===== src/rtl/lfsr_pkg.sv =====
// Shared types, tap table and LFSR step rule for the streaming decrypter.
// One tap pattern per candidate; bit 6 of each state is the oldest bit.
package lfsr_pkg;

   localparam int LFSR_W = 7;
   localparam int PTRN_N = 9;

   // Index 0 is the last element of the concatenation.
   localparam logic [PTRN_N-1:0][LFSR_W-1:0] PTRN = {
      7'h7B, 7'h7E, 7'h5C, 7'h69, 7'h6A,
      7'h72, 7'h78, 7'h48, 7'h60
   };

   typedef enum logic [2:0] {
      ST_IDLE,
      ST_SEED,
      ST_SEARCH,
      ST_STRIP,
      ST_PASS,
      ST_FILL,
      ST_DONE
   } state_e;

   function automatic logic [LFSR_W-1:0] lfsr_next(
      input logic [LFSR_W-1:0] s,
      input logic [LFSR_W-1:0] taps
   );
      return {s[LFSR_W-2:0], ^(s & taps)};
   endfunction

endpackage


===== src/rtl/lfsr_step.sv =====
// One candidate LFSR: loads a seed, then advances once per enable.
// next_o is the state that will key the next accepted byte.
module lfsr_step
   import lfsr_pkg::*;
(
   input  logic              clk_i,
   input  logic              rst_ni,
   input  logic              load_i,
   input  logic              en_i,
   input  logic [LFSR_W-1:0] seed_i,
   input  logic [LFSR_W-1:0] taps_i,
   output logic [LFSR_W-1:0] next_o
);

   logic [LFSR_W-1:0] state_q, state_d;

   assign next_o = lfsr_next(state_q, taps_i);

   // Seed load has priority over stepping
   always_comb begin
      state_d = state_q;
      if (load_i) begin
         state_d = seed_i;
      end else if (en_i) begin
         state_d = next_o;
      end
   end

   // State register
   always_ff @(posedge clk_i or negedge rst_ni) begin
      if (!rst_ni) begin
         state_q <= '0;
      end else begin
         state_q <= state_d;
      end
   end

endmodule


===== src/rtl/lfsr_stream_decrypt.sv =====
// Streaming LFSR decrypter: seed/tap recovery from a pad preamble,
// pad stripping, parity flagging (LFSR_PARITY_CHECK_EN) and fill.
module lfsr_stream_decrypt
   import lfsr_pkg::*;
#(
   parameter int                DATA_W   = 8,
   parameter int                NUM_PTRN = 9,
   parameter int                MSG_LEN  = 64,
   parameter int                PRE_MIN  = 10,
   parameter logic [DATA_W-1:0] PAD_CHAR = 8'h20
) (
   input  logic                         clk,
   input  logic                         init_n,
   input  logic                         req,
   output logic                         ack,
   input  logic [DATA_W-1:0]            in_data,
   input  logic                         in_valid,
   output logic                         in_ready,
   output logic [DATA_W-1:0]            out_data,
   output logic                         out_valid,
   input  logic                         out_ready,
   output logic [$clog2(NUM_PTRN)-1:0]  ptrn_sel,
   output logic                         lock_fail,
   output logic [$clog2(MSG_LEN+1)-1:0] err_cnt
);

   localparam int LW = DATA_W - 1;
   localparam int CW = $clog2(MSG_LEN + 1);
   localparam int SW = $clog2(NUM_PTRN);
   localparam logic [LW-1:0] PAD7 = PAD_CHAR[LW-1:0];

   state_e              state_q;
   logic [NUM_PTRN-1:0] mask_q, mask_d, live;
   logic [CW-1:0]       in_cnt_q, out_cnt_q, err_cnt_q;
   logic [SW-1:0]       sel_q, first_live;
   logic [DATA_W-1:0]   out_data_q;
   logic                out_valid_q, ack_q, lock_fail_q;
   logic                in_rdy, in_xfer, out_free;
   logic                ld, en, perr, is_pad, last_in, pre_last;
   logic [LW-1:0]       st_nxt [NUM_PTRN];
   logic [LW-1:0]       seed, key, plain;

   assign out_free = !out_valid_q || out_ready;
   assign in_xfer  = in_valid && in_rdy;
   assign ld       = in_xfer && (state_q == ST_SEED);
   assign en       = in_xfer && (state_q == ST_SEARCH ||
                                 state_q == ST_STRIP  ||
                                 state_q == ST_PASS);
   assign seed     = in_data[LW-1:0] ^ PAD7;
   assign last_in  = in_cnt_q == CW'(MSG_LEN - 1);
   assign pre_last = in_cnt_q == CW'(PRE_MIN - 1);

   for (genvar k = 0; k < NUM_PTRN; k++) begin : g_cand
      lfsr_step u_step (
         .clk_i  (clk),
         .rst_ni (init_n),
         .load_i (ld),
         .en_i   (en),
         .seed_i (seed),
         .taps_i (PTRN[k]),
         .next_o (st_nxt[k])
      );
      assign live[k] = (in_data[LW-1:0] ^ st_nxt[k]) == PAD7;
   end

   assign mask_d = mask_q & live;
   assign key    = st_nxt[sel_q];
   assign plain  = in_data[LW-1:0] ^ key;

`ifdef LFSR_PARITY_CHECK_EN
   assign perr = in_data[DATA_W-1] ^ (^in_data[LW-1:0]);
`else
   logic unused_par;
   assign unused_par = in_data[DATA_W-1];
   assign perr       = 1'b0;
`endif

   assign is_pad = (plain == PAD7) && !perr;

   // Lowest-index surviving candidate wins the lock
   always_comb begin
      first_live = '0;
      for (int k = NUM_PTRN - 1; k >= 0; k--) begin
         if (mask_d[k]) first_live = SW'(k);
      end
   end

   // Input is taken only when the state can absorb a byte
   always_comb begin
      in_rdy = 1'b0;
      unique case (state_q)
         ST_SEED, ST_SEARCH: in_rdy = 1'b1;
         ST_STRIP, ST_PASS:  in_rdy = out_free;
         default:            in_rdy = 1'b0;
      endcase
   end

   // Control FSM with registered status and output byte
   always_ff @(posedge clk or negedge init_n) begin
      if (!init_n) begin
         state_q     <= ST_IDLE;
         mask_q      <= '1;
         in_cnt_q    <= '0;
         out_cnt_q   <= '0;
         err_cnt_q   <= '0;
         sel_q       <= '0;
         ack_q       <= 1'b0;
         lock_fail_q <= 1'b0;
         out_valid_q <= 1'b0;
         out_data_q  <= '0;
      end else begin
         unique case (state_q)
            ST_IDLE, ST_DONE: begin
               if (req) begin
                  state_q     <= ST_SEED;
                  ack_q       <= 1'b0;
                  lock_fail_q <= 1'b0;
                  err_cnt_q   <= '0;
                  in_cnt_q    <= '0;
                  out_cnt_q   <= '0;
                  mask_q      <= '1;
               end
            end
            ST_SEED: begin
               if (in_xfer) begin
                  in_cnt_q <= in_cnt_q + CW'(1);
                  mask_q   <= '1;
                  state_q  <= ST_SEARCH;
               end
            end
            ST_SEARCH: begin
               if (in_xfer) begin
                  in_cnt_q <= in_cnt_q + CW'(1);
                  mask_q   <= mask_d;
                  if (pre_last) begin
                     if (mask_d == '0) begin
                        lock_fail_q <= 1'b1;
                        ack_q       <= 1'b1;
                        state_q     <= ST_DONE;
                     end else begin
                        sel_q   <= first_live;
                        state_q <= ST_STRIP;
                     end
                  end
               end
            end
            ST_STRIP, ST_PASS: begin
               if (out_valid_q && out_ready) out_valid_q <= 1'b0;
               if (in_xfer) begin
                  in_cnt_q <= in_cnt_q + CW'(1);
                  if (state_q == ST_PASS || !is_pad) begin
                     out_valid_q <= 1'b1;
                     out_data_q  <= {perr, plain};
                     out_cnt_q   <= out_cnt_q + CW'(1);
                     state_q     <= ST_PASS;
                     if (perr && err_cnt_q != {CW{1'b1}}) begin
                        err_cnt_q <= err_cnt_q + CW'(1);
                     end
                  end
                  if (last_in) state_q <= ST_FILL;
               end
            end
            ST_FILL: begin
               if (out_free) begin
                  if (out_cnt_q != CW'(MSG_LEN)) begin
                     out_valid_q <= 1'b1;
                     out_data_q  <= {1'b0, PAD7};
                     out_cnt_q   <= out_cnt_q + CW'(1);
                  end else begin
                     out_valid_q <= 1'b0;
                     ack_q       <= 1'b1;
                     state_q     <= ST_DONE;
                  end
               end
            end
            default: state_q <= ST_IDLE;
         endcase
      end
   end

   assign ack       = ack_q;
   assign in_ready  = in_rdy;
   assign out_data  = out_data_q;
   assign out_valid = out_valid_q;
   assign ptrn_sel  = sel_q;
   assign lock_fail = lock_fail_q;
   assign err_cnt   = err_cnt_q;

endmodule


===== config.mk =====
export PLATFORM = ihp-sg13g2
export DESIGN_NAME = lfsr_stream_decrypt
export DESIGN_NICKNAME = d
export VERILOG_FILES = /design/src/rtl/lfsr_pkg.sv /design/src/rtl/lfsr_step.sv /design/src/rtl/lfsr_stream_decrypt.sv
export SDC_FILE = /design/constraint.sdc
export NUM_CORES = 1
export LEC_CHECK = 0
export BUFFER_PORTS_ARGS = -buffer_cell sg13g2_buf_2
export CAP_MARGIN = 15
export CORE_ASPECT_RATIO = 2
export CORE_MARGIN = 20
export CORE_UTILIZATION = 50
export DETAILED_ROUTE_END_ITERATION = 8
export PLACE_DENSITY = 0.71
export SLEW_MARGIN = 40
export SYNTH_ARGS = -nofsm -noshare
export SYNTH_HDL_FRONTEND = slang
export SYNTH_SLANG_ARGS = --single-unit

===== constraint.sdc =====
create_clock -name clk -period 2.1 [get_ports clk]
set_input_delay 0.42 -clock clk [delete_from_list [all_inputs] [get_ports clk]]
set_output_delay 0.42 -clock clk [all_outputs]
set_load 0.03 [all_outputs]

* Word-level counts from Yosys, hierarchy flattened
Cells that the tools add are included.
** Storage, ports and cells
- Latch bits :: 0
- Output and inout bits :: 23
- Memories :: 0
- Memory bits (writable) :: 0
- Bits of input ports :: 13
- Memory bits (read-only) :: 0
- Word-level logic and storage cells :: 180
- Flip-flop bits (word level) :: 104
** Operators by class
- Reductions and logical operators :: 41
- Equality and inequality tests :: 31
- Bitwise logic cells :: 14
- Mux-type cells :: 73
- Divide/modulo/power cells :: 0
- Shifts and indexed selects :: 0
- Add/sub/neg operators :: 2
- Multiply operators :: 0
- Order comparisons :: 1
** Operator list (count)
- 7-bit two-way mux :: 26
- 7-bit by 6-bit equality test with 1-bit output (second input constant) :: 11
- 7-bit bitwise XOR :: 10
- 7-bit parity :: 9
- 4-bit two-way mux :: 9
- 8-bit two-way mux :: 4
- 3-bit two-way mux :: 10
- 7-bit binary-select mux with 4-bit select :: 1
- 9-bit two-way mux :: 3
- 9-bit case mux with 3 select lines :: 1
- 7-bit case mux with 3 select lines :: 1
- 2-bit != test (second input constant) :: 9
- 8-bit case mux with 2 select lines :: 1
- 3-bit case mux with 5 select lines :: 1
- 7-bit by 1-bit adder with 7-bit output (second input constant) :: 2
- 7-bit case mux with 2 select lines :: 1
- 1-bit two-way mux :: 11
- 5-bit AND reduction :: 2
- 9-bit AND :: 1
- 3-bit equality test (second input constant) :: 3
- 9-bit logical NOT :: 1
- 3-bit nonzero test :: 3
- 4-bit AND reduction :: 2
- 8-bit AND reduction :: 1
- 22 further kinds :: 39

* Depth between registers and ports, before layout
Gate-level depths: netlist (run 1).
- Depth in word-level cells :: 13
- Depth in mapped cells :: 13
- Gate-level depth less buffers :: 9

* Modules after synthesis
A second synthesis (run 1) with hierarchy kept.
** Second synthesis, totals
- Cell total of the unflattened synthesis :: 1017
- Area total of the unflattened synthesis :: 14418.8 µm²
** Modules (own cells, without submodules)
- lfsr_step :: area an instance 811.0 µm², sequential area each 342.9 µm², cells an instance 57, times used 9
- lfsr_stream_decrypt :: area an instance 7119.5 µm², sequential area each 1959.6 µm², cells an instance 504, times used 1

* Worst setup path before layout (run 1)
OpenSTA, ideal clock, no wires.
- Path type :: input port to flip-flop
- From :: input in_data[1]
- To :: register sel_q[0] (netlist: ptrn_sel[0])
- Data required time :: 1.977 ns
- Stages :: 9
- Slack :: 0.294 ns
- Buffers on the path :: 1
- Arrival time :: 1.683 ns
- Cell sequence :: buf_1 -> xor2_1 -> nor4_1 -> nand4_1 -> nor2_1 -> or3_1 -> nor4_2 -> nor2b_1 -> mux2_2
** On the way
- Longest elaborated chain between the ends :: 11
- Elaborated cells on any way between the ends :: 30
** RTL lines
- from (decl) :: RTL line lfsr_stream_decrypt.sv:16 : input logic [DATA_W-1:0] in_data,
- 7-bit bitwise XOR :: RTL line lfsr_stream_decrypt.sv:63 : assign live[k] = (in_data[LW-1:0] ^ st_nxt[k]) == PAD7;
- 7-bit by 6-bit equality test with 1-bit output :: RTL line lfsr_stream_decrypt.sv:63
- 9-bit AND (*) :: RTL line lfsr_stream_decrypt.sv:66 : assign mask_d = mask_q & live;
- 4-bit two-way mux (8 in a row) :: RTL line lfsr_stream_decrypt.sv:84 : if (mask_d[k]) first_live = SW'(k);
- to (signal assigned) :: RTL line lfsr_stream_decrypt.sv:141 : sel_q <= first_live;
- to (decl) :: RTL line lfsr_stream_decrypt.sv:35 : logic [SW-1:0] sel_q, first_live;
Every way passes the cells marked *; elsewhere a longest branch is shown, timed or not.
A chain may end at the register's enable or synchronous reset.

* Final worst setup path (run 1)
- From :: register sel_q[2] (netlist: ptrn_sel[2])
- To :: register out_cnt_q[2]
** On the way
- Longest elaborated chain between the ends :: 10
** RTL lines
- 4-bit inverter with 5-bit output (not written as such) :: RTL line lfsr_stream_decrypt.sv:67 : assign key = st_nxt[sel_q];
- 7-bit binary-select mux with 4-bit select :: RTL line lfsr_stream_decrypt.sv:67
- 7-bit two-way mux (not written as such) (2 in a row) :: RTL line lfsr_stream_decrypt.sv:67
- 7-bit bitwise XOR :: RTL line lfsr_stream_decrypt.sv:68 : assign plain = in_data[LW-1:0] ^ key;
- 7-bit by 6-bit equality test with 1-bit output :: RTL line lfsr_stream_decrypt.sv:78 : assign is_pad = (plain == PAD7) && !perr;
- 1-bit logical NOT :: RTL line lfsr_stream_decrypt.sv:151 : if (state_q == ST_PASS || !is_pad) begin
- 1-bit logical OR :: RTL line lfsr_stream_decrypt.sv:151
- 2-bit != test (no line)
- 6-bit AND reduction (no line)
- to (signal assigned) :: RTL line lfsr_stream_decrypt.sv:154 : out_cnt_q <= out_cnt_q + CW'(1);
- to (signal assigned) :: RTL line lfsr_stream_decrypt.sv:168 : out_cnt_q <= out_cnt_q + CW'(1);
- to (decl) :: RTL line lfsr_stream_decrypt.sv:34 : logic [CW-1:0] in_cnt_q, out_cnt_q, err_cnt_q;
Every way passes these cells. The select of a mux whose other input is x is not followed.

==> results of run 1 <==
## what timing repair did
item / in CTS / in global routing
resized for setup: 0 / 7
setup endpoints to repair: 0 / 6
hold buffers: 0 / 0
setup buffers: 0 / 3
## critical path: cells and delay by family, from the launching register on
kind / cells / cell delay, ns
AND/OR/NAND/NOR: 3 / 0.64
buffers and inverters: 3 / 0.34
AO/OA/AOI/OAI: 4 / 0.51
flip-flops: 1 / 0.20
XOR/XNOR: 1 / 0.15
## power groups by stage
| stage | logic [mW] | registers [mW] | clock network [mW] |
|---|---|---|---|
| final | 3.13 | 4.16 | 1.73 |
| after global placement | 2.95 | 4.15 | 0 |
| after floorplan | 2.33 | 4.02 | 0 |
| after detailed placement | 3.05 | 4.17 | 0 |
| after global routing | 3.45 | 4.22 | 1.83 |
| after CTS | 3.09 | 4.15 | 1.76 |
## cell type report
cell class,count,share of cell area (%)
Multi-Input combinational cell,557,46.3
Sequential cell,103,38.4
Timing Repair Buffer,121,7.77
Clock buffer,17,5.69
Inverter,20,1.06
Tie cell,8,0.441
Clock inverter,9,0.372
## registers in the layout (all words and copies together), names as in the netlist, 3 cells and up
register and flops:
out_cnt_q 7, state_q 3, out_data 7, mask_q 9, g_cand.u_step.state_q 63, ptrn_sel 4
in_cnt_q 7
## cell usage in the layout (no fill, tap or decap), types with 2 or more instances in the layout
cell type	n
buf_2	31
a22oi_1	15
tielo	8
nand2_2	2
or3_1	3
dfrbpq_1	101
mux4_1	12
nor4_2	3
a21oi_1	76
nand3_1	11
or2_1	5
mux2_2	3
a21o_1	8
xor2_1	33
or4_1	2
buf_1	84
nor4_1	11
nand4_1	7
mux2_1	15
nand2_1	84
nor2b_1	3
inv_1	27
nand2b_1	11
nand3b_1	4
o21ai_1	109
nor3_1	13
dfrbpq_2	2
and3_1	3
and2_1	18
xnor2_1	66
nor2_1	35
buf_16	16
buf_8	6
a221oi_1	2
## layer usage
layer	vias to the layer above	wire length [µm]	share of wire, %
Metal3	358	8990	35
Metal5	-	26	0.10
Metal4	12	3120	12
Metal1	2824	-	-
Metal2	2780	13800	53
## path summary, 6_finish.rpt
check                      cells after the start  slack (ns)                           to
hold / removal                                 2        0.29  g_cand[0].u_step.state_q[6]
max in group asynchronous                      4        1.17  g_cand[7].u_step.state_q[0]
setup reg to reg                              11        0.13                 out_cnt_q[2]
hold reg to reg                                2        0.29  g_cand[0].u_step.state_q[6]
setup / recovery                              11        0.13                 out_cnt_q[2]
min in group asynchronous                      1        0.34                  in_cnt_q[3]
## kinds of logic (layout without fill, tap and decap cells)
kind of cell | count (synthesis) | in the layout
AND/OR/NAND/NOR | 218 | 218
buffers and inverters | 85 | 167
flip-flops | 103 | 103
XOR/XNOR | 99 | 99
other | 1 | 8
multiplexers | 30 | 30
AO/OA/AOI/OAI | 210 | 210
==> impl_metrics.json, run 1 <==
{
  "finalHoldViolCount": 0,
  "whs_ns": 0.293,
  "insertedDiodeCount": 0,
  "startpoint": "ptrn_sel[2]",
  "antenna_found_initial": 0,
  "post-route-util_pct": 55.6,
  "yosys-top-cells-area": "dfrbpq_1 (42%), o21ai_1 (8.2%), xnor2_1 (7.9%)",
  "regArea_mm2": 0.00505,
  "leakagePower_nw": 743,
  "p_seq_share_pct": 46.1,
  "min_from": "g_cand[0].u_step.state_q[6]",
  "synth_top_area_share_pct": 41.6,
  "setup_tns_ns": 0,
  "drt-wirelength-per-cell_um": 31.0,
  "timing.final.crit_period_ns": 1.97,
  "dpl_worst_slack_ns": 0.116,
  "pin_count": 36,
  "port_buffers": 26,
  "area_growth_pct": 8.64,
  "rsz0062_at_grt": "no",
  "ys_types": 38,
  "core_region_area_mm2": 0.0237,
  "run_status": "finished, violations left",
  "synth_common_cells": "o21ai_1 (109), dfrbpq_1 (103), nand2_1 (84), a21oi_1 (76), xnor2_1 (66)",
  "n_tap_cell": 0,
  "clk_latency_ns": 0.30,
  "combPwrFrac_pct": 34.7,
  "metal4_usage_pct": 1.99,
  "crit_slowest_cell": "nor4_2",
  "drt_first_pass_iters": 5,
  "start_util_pct": 51.2,
  "vias_per_cell": 7.15,
  "nets": 841,
  "worstPathRequired_ns": 2.26,
  "vdd_ir_drop_max_mv": 9.21,
  "overflow": 0,
  "powerDensity_mw_per_mm2": 686,
  "p_int_mw": 6.07,
  "violations": "max-fanout violations",
  "grt_most_used_layer": "Metal2",
  "synth_comb_area_leader": "compound AO/OA/AOI/OAI gates",
  "stdcell_area_mm2": 0.0132,
  "maxCapViolCount": 0,
  "wl_um": 25900,
  "max_stage_delay_ns": 0.28,
  "synth_compound_area_share_pct": 16.3,
  "grt_util_all_layers_pct": 9.30,
  "synth-seq-cells": 103,
  "num_rows": 57,
  "critical_path_class": "reg -> reg",
  "fillers": 1259,
  "crit_chain": "buf_8 -> buf_4 -> nor4_2 -> a22oi_1 -> xor2_1 -> nor4_2 -> nand3_1 -> o21ai_1 -> buf_2 -> o21ai_1 -> a21oi_1",
  "dp_hpwl_um": 20500,
  "p_switching_mw": 2.96,
  "power_mw": 9.03,
  "synthMuxAreaShare_pct": 6.51,
  "fmax_mhz": 507,
  "dr.first_iter.drc_count": 619,
  "grt.metal2_usage_pct": 26.0,
  "ctsRootBufferMaster": "buf_8",
  "die-area_mm2": 0.0390,
  "clock_path_buffers": 2,
  "synth_xor_area_share_pct": 11.9,
  "finalSetupViolCount": 0,
  "dp.cells": 806,
  "grt_max_degree": 17,
  "drv_fanout": 1,
  "fin_cells": 835,
  "crit_path_end_kind": "flip-flop",
  "vias": 5974,
  "synth.cell_area_mm2": 0.0121,
  "synth.most_common_cell": "o21ai_1",
  "clkSinkCount": 103,
  "placed_area_mm2": 0.0123,
  "startpoint_type": "flip-flop",
  "drtAntennaViolNets": 0,
  "drive_gt1_share_pct": 8.14,
  "arrival_ns": 2.13,
  "critPathMaxFanout": 7,
  "synth_top_area_cell": "dfrbpq_1",
  "ys_warn_count": 1,
  "synthSimpleGateAreaFrac_pct": 15.7,
  "rr_startpoint": "ptrn_sel[2]",
  "cts_tree": "built",
  "clkPwrFrac_pct": 19.2,
  "multi_input_area_mm2": 0.00610,
  "worst_slew_pin_slew_ns": 0.349,
  "syn_area_per_cell_um2": 16.2,
  "grtUsagemetal3_pct": 10.9,
  "setup_ws_ns": 0.128,
  "synth_flop_cell": "dfrbpq_1",
  "slew_headroom_pct": 86.1,
  "ys_seq_area_share_pct": 41.6,
  "drc": 0,
  "die_w_um": 150,
  "synth_cells": 746,
  "htreeDepth": 4,
  "grt_pass1_vias": 5659,
  "hold_class": "reg -> reg",
  "drv_slew": 0,
  "gp_congestion": 0.538,
  "grt_pass1_wl_um": 40100,
  "sw_frac_of_total_pct": 32.8,
  "finClkSkew_ns": 0.00562,
  "min_period_over_period_pct": 93.9,
  "dieHeight_um": 260,
  "clk_pin_slew_ns": 0.03,
  "numCtsBuffers": 17
}
(Power assumes the default switching activity.)
==> run 2: changes to the inputs <==
--- a/config.mk
+++ b/config.mk
@@ -8,7 +8,6 @@
 export BUFFER_PORTS_ARGS = -buffer_cell sg13g2_buf_2
 export CAP_MARGIN = 15
 export CORE_ASPECT_RATIO = 2
-export CORE_MARGIN = 20
 export CORE_UTILIZATION = 50
 export DETAILED_ROUTE_END_ITERATION = 8
 export PLACE_DENSITY = 0.71
==> impl_metrics.json, run 2 (synthesized netlist as in run 1, its figures left out) <==
{
  "grt_pass1_wl_um": 39200,
  "cp_top_family": "multiplexers",
  "timing.final.crit_period_ns": 2.02,
  "leakagePower_nw": 733,
  "stdcell_area_mm2": 0.0131,
  "drt_first_pass_iters": 4,
  "critical_path_class": "reg -> reg",
  "start_util_pct": 51.4,
  "worst_slew_pin_slew_ns": 0.400,
  "finalSetupViolCount": 0,
  "maxCapViolCount": 0,
  "final_common_cell": "o21ai_1",
  "dieHeight_um": 255,
  "slew_headroom_pct": 84.0,
  "violations": "max-fanout violations",
  "dpl_worst_slack_ns": 0.0753,
  "metal4_usage_pct": 2.15,
  "finalHoldViolCount": 0,
  "clk_latency_ns": 0.30,
  "run_status": "finished, violations left",
  "p_seq_share_pct": 46.3,
  "num_rows": 57,
  "crit_slowest_cell": "mux4_1",
  "grt_max_degree": 17,
  "finClkSkew_ns": 0.00643,
  "ctsRootBufferMaster": "buf_8",
  "post-route-util_pct": 55.7,
  "drv_fanout": 1,
  "area_growth_pct": 8.30,
  "clock_path_buffers": 2,
  "grt_pass1_vias": 5569,
  "insertedDiodeCount": 0,
  "dp_hpwl_um": 20200,
  "drive_gt1_share_pct": 7.79,
  "crit_chain": "buf_4 -> mux4_1 -> mux2_1 -> a22oi_1 -> xor2_1 -> nor4_2 -> buf_1 -> and4_1 -> a21o_1 -> o21ai_1 -> o21ai_1",
  "largest_registers": "g_cand.u_step.state_q x63, mask_q x9",
  "worstPathRequired_ns": 2.27,
  "startpoint_type": "flip-flop",
  "cts_tree": "built",
  "final_cell_mix": "o21ai_1 (109), dfrbpq_1 (103), nand2_1 (84), buf_1 (84), a21oi_1 (76)",
  "p_int_mw": 6.07,
  "vdd_ir_drop_max_mv": 6.17,
  "core_region_area_mm2": 0.0236,
  "die_w_um": 145,
  "arrival_ns": 2.19,
  "grt_most_used_layer": "Metal2",
  "gp_congestion": 0.548,
  "whs_ns": 0.297,
  "max_stage_delay_ns": 0.31,
  "combPwrFrac_pct": 34.4,
  "critPathMaxFanout": 6,
  "numCtsBuffers": 17,
  "fmax_mhz": 496,
  "critPathBufInv": 2,
  "htreeDepth": 4,
  "powerDensity_mw_per_mm2": 687,
  "min_period_over_period_pct": 96.0,
  "clk_pin_slew_ns": 0.03,
  "vias": 5963,
  "port_buffers": 26,
  "setup_tns_ns": 0,
  "clkSinkCount": 103,
  "antenna_found_initial": 0,
  "setup_ws_ns": 0.0831,
  "crit_path_end_kind": "flip-flop",
  "largest-register": "g_cand.u_step.state_q",
  "die-area_mm2": 0.0370,
  "rsz0062_at_grt": "no",
  "placed_area_mm2": 0.0123,
  "largest_reg_flops": 63,
  "pin_count": 36,
  "drt-wirelength-per-cell_um": 30.4,
  "sw_frac_of_total_pct": 32.7,
  "vias_per_cell": 7.15,
  "drc": 0,
  "grt.metal2_usage_pct": 26.9,
  "cp_common_cell": "o21ai_1",
  "drv_slew": 0,
  "wl_um": 25400,
  "grt_util_all_layers_pct": 9.45,
  "grtUsagemetal3_pct": 11.1,
  "drtAntennaViolNets": 0,
  "overflow": 0,
  "nets": 840,
  "p_switching_mw": 2.95,
  "n_tap_cell": 0,
  "dr.first_iter.drc_count": 471,
  "clkPwrFrac_pct": 19.3,
  "hold_class": "reg -> reg"
}
==> run 2: cell types whose count changed in the layout (fill, tap and decap cells not counted), sizes merged <==
cell,before,now
buf,138,137
==> run 2: power by group through the flow <==
stage	registers, mW	logic (mW)	clock network [mW]
global placement	4.17	2.95	0
global route	4.24	3.41	1.84
detailed placement	4.18	3.04	0
floorplan	4.02	2.33	0
finish	4.18	3.10	1.74
CTS	4.17	3.07	1.76
==> run 2: final timing paths <==
kind	start	slack, ns	to	cells after the start
setup / recovery	ptrn_sel[2]	0.08	state_q[1]	11
hold / removal	mask_q[5]	0.30	mask_q[5]	2
setup reg to reg	ptrn_sel[2]	0.08	state_q[1]	11
hold reg to reg	mask_q[5]	0.30	mask_q[5]	2
max in group asynchronous	init_n	1.24	g_cand[1].u_step.state_q[1]	3
min in group asynchronous	init_n	0.36	in_cnt_q[1]	1
==> run 2: cell type report <==
cell class | count | area (µm²)
fillers | 1271 | 10500
inverters | 20 | 140
clock buffers | 17 | 749
multi-input cells | 557 | 6100
repair buffers | 120 | 985
tie cells | 8 | 58.1
clock inverters | 9 | 49.0
flip-flops and latches | 103 | 5050
==> run 2: tightest hold or removal path, cell delays in order, from the launching register on <==
cell	delay [ns]
dfrbpq_1	0.18
nand2_1	0.04
o21ai_1	0.04
==> run 2: timing repair <==
item                       CTS  global route
setup buffers                0             1
resized for setup            0             1
hold buffers                 0             0
setup endpoints to repair    0             8
==> run 2: metal layers <==
metal   share of wire, %  wire (µm)
Metal5              0.19         47
Metal3                35       8910
Metal4                11       2740
Metal2                54      13700
==> run 2: stage by stage <==
stage / cells / power (mW)
global placement: 807 / 7.12
finish: 834 / 9.02
detailed placement: 807 / 7.23
floorplan: 753 / 6.35
CTS: 833 / 9.00
global route: 834 / 9.49
==> run 3: changes to the inputs <==
--- a/config.mk
+++ b/config.mk
@@ -5,12 +5,12 @@
 export SDC_FILE = /design/constraint.sdc
 export NUM_CORES = 1
 export LEC_CHECK = 0
-export BUFFER_PORTS_ARGS = -buffer_cell sg13g2_buf_2
 export CAP_MARGIN = 15
 export CORE_ASPECT_RATIO = 2
 export CORE_UTILIZATION = 50
 export DETAILED_ROUTE_END_ITERATION = 8
-export PLACE_DENSITY = 0.71
+export DONT_BUFFER_PORTS = 1
+export PLACE_DENSITY = 0.69
 export SLEW_MARGIN = 40
 export SYNTH_ARGS = -nofsm -noshare
 export SYNTH_HDL_FRONTEND = slang
==> impl_metrics.json, run 3 (synthesized netlist as in run 1, its figures left out) <==
{
  "violations": "max-fanout violations",
  "drt_first_pass_iters": 4,
  "multi_input_area_mm2": 0.00610,
  "dr.first_iter.drc_count": 476,
  "timing.final.crit_period_ns": 1.97,
  "placed_area_mm2": 0.0120,
  "pin_count": 36,
  "slew_headroom_pct": 84.8,
  "postCtsSetupBuffers": 0,
  "num_rows": 57,
  "maxCapViolCount": 0,
  "drv_fanout": 1,
  "drv_slew": 0,
  "n_tap_cell": 0,
  "timing.rr.end": "out_cnt_q[1]",
  "final_common_cell": "o21ai_1",
  "wl_um": 25000,
  "powerDensity_mw_per_mm2": 701,
  "grt_pass1_wl_um": 38900,
  "largest-register": "g_cand.u_step.state_q",
  "r2r.worst_path.cells": 12,
  "stdcell_area_mm2": 0.0128,
  "htreeDepth": 4,
  "antenna_found_initial": 0,
  "drtAntennaViolNets": 0,
  "vias_per_cell": 7.32,
  "finalHoldViolCount": 0,
  "start_util_pct": 51.4,
  "clk_pin_slew_ns": 0.03,
  "grt_pass1_vias": 5474,
  "ctsRootBufferMaster": "buf_8",
  "critPathMaxFanout": 7,
  "dieHeight_um": 255,
  "setup_tns_ns": 0,
  "finalSetupViolCount": 0,
  "whs_ns": 0.230,
  "nets": 794,
  "critical_path_class": "reg -> reg",
  "die-area_mm2": 0.0370,
  "largest_reg_flops": 63,
  "clkSinkCount": 103,
  "arrival_ns": 2.15,
  "insertedDiodeCount": 0,
  "hold_class": "in -> async",
  "drt-wirelength-per-cell_um": 31.7,
  "finClkSkew_ns": 0.00648,
  "cts_tree": "built",
  "clk_latency_ns": 0.30,
  "min_period_over_period_pct": 94.0,
  "leakagePower_nw": 745,
  "core_region_area_mm2": 0.0236,
  "port_buffers": 0,
  "worst_slew_pin_slew_ns": 0.381,
  "fmax_mhz": 506,
  "final_cell_mix": "o21ai_1 (109), dfrbpq_1 (103), nand2_1 (84)",
  "fillers": 1316,
  "drc": 0,
  "area_growth_pct": 5.51,
  "startpoint_type": "flip-flop",
  "gp_congestion": 0.505,
  "worstPathRequired_ns": 2.27,
  "die_w_um": 145,
  "crit_path_end_kind": "flip-flop",
  "run_status": "finished, violations left",
  "numCtsBuffers": 17,
  "power_mw": 8.96,
  "largest_registers": "g_cand.u_step.state_q x63, mask_q x9",
  "vdd_ir_drop_max_mv": 6.82,
  "reg2reg_slack_ns": 0.13,
  "rr_startpoint": "ptrn_sel[2]",
  "grt_util_all_layers_pct": 9.34,
  "rsz0062_at_grt": "no",
  "dp_hpwl_um": 19200,
  "drive_gt1_share_pct": 5.58,
  "vias": 5765,
  "regArea_mm2": 0.00505,
  "clock_path_buffers": 2,
  "overflow": 0,
  "grt_max_degree": 104
}
-- run 3: cell count changes in the layout (fill, tap and decap cells not counted) --
cell | previous run | this run
buf_8 | 4 | 6
buf_1 | 84 | 59
buf_2 | 32 | 8
buf_4 | 1 | 2
-- run 3: area by class of cell --
| cell class | instances | area share, % |
|---|---|---|
| multi-input combinational | 557 | 47.7 |
| tie | 8 | 0.454 |
| clock inverter | 9 | 0.383 |
| sequential | 103 | 39.5 |
| clock buffer | 17 | 5.86 |
| timing repair buffer | 74 | 5.07 |
| inverter | 20 | 1.09 |
-- run 3: repair_timing --
action | CTS | global route
endpoints found under the setup margin | 0 | 5
hold buffers | 0 | 0
resized for setup | 0 | 1
-- run 3: stage by stage --
step | cells | setup slack, ns | util, %
4_1_cts | 788 | 0.105 | 54.2
3_3_place_gp | 762 | 0.144 | 50.8
5_1_grt | 788 | 0.00283 | 54.2
2_1_floorplan | 753 | 0.294 | -
6_report | 788 | 0.126 | 54.2
3_5_place_dp | 762 | 0.118 | 50.8
-- run 3: worst max-delay path, cell delays in order (launching register included) --
cell and delay, ns:
dfrbpq_1 0.22, buf_8 0.12, mux4_1 0.28, mux2_2 0.16, a22oi_1 0.10, xnor2_1 0.12
nor4_2 0.22, nand3_1 0.12, o21ai_1 0.12, buf_1 0.14, buf_2 0.13, o21ai_1 0.07
o21ai_1 0.04
-- run 3: worst max-delay path by stage --
stage	from	end	slack, ns	cells past startpoint
2_1_floorplan	in_data[1]	ptrn_sel[0]	0.29	9
4_1_cts	ptrn_sel[2]	out_cnt_q[1]	0.11	12
3_5_place_dp	ptrn_sel[2]	out_cnt_q[4]	0.12	12
6_report	ptrn_sel[2]	out_cnt_q[1]	0.13	12
5_1_grt	ptrn_sel[0]	out_cnt_q[6]	0.003	13
3_3_place_gp	ptrn_sel[2]	out_cnt_q[1]	0.14	12
-- run 3: routing by layer --
metal	track usage [%]	vias up	wire length [µm]
Metal5	0	-	0
Metal4	1.76	0	2670
Metal3	11.0	302	8950
Metal2	26.8	2740	13400
Metal1	-	2723	-
-- run 3: report_power, final --
group	total, mW	switching, mW	internal [mW]
Sequential	4.24	0.614	3.63
Clock	1.74	0.585	1.15
Combinational	2.98	1.69	1.29
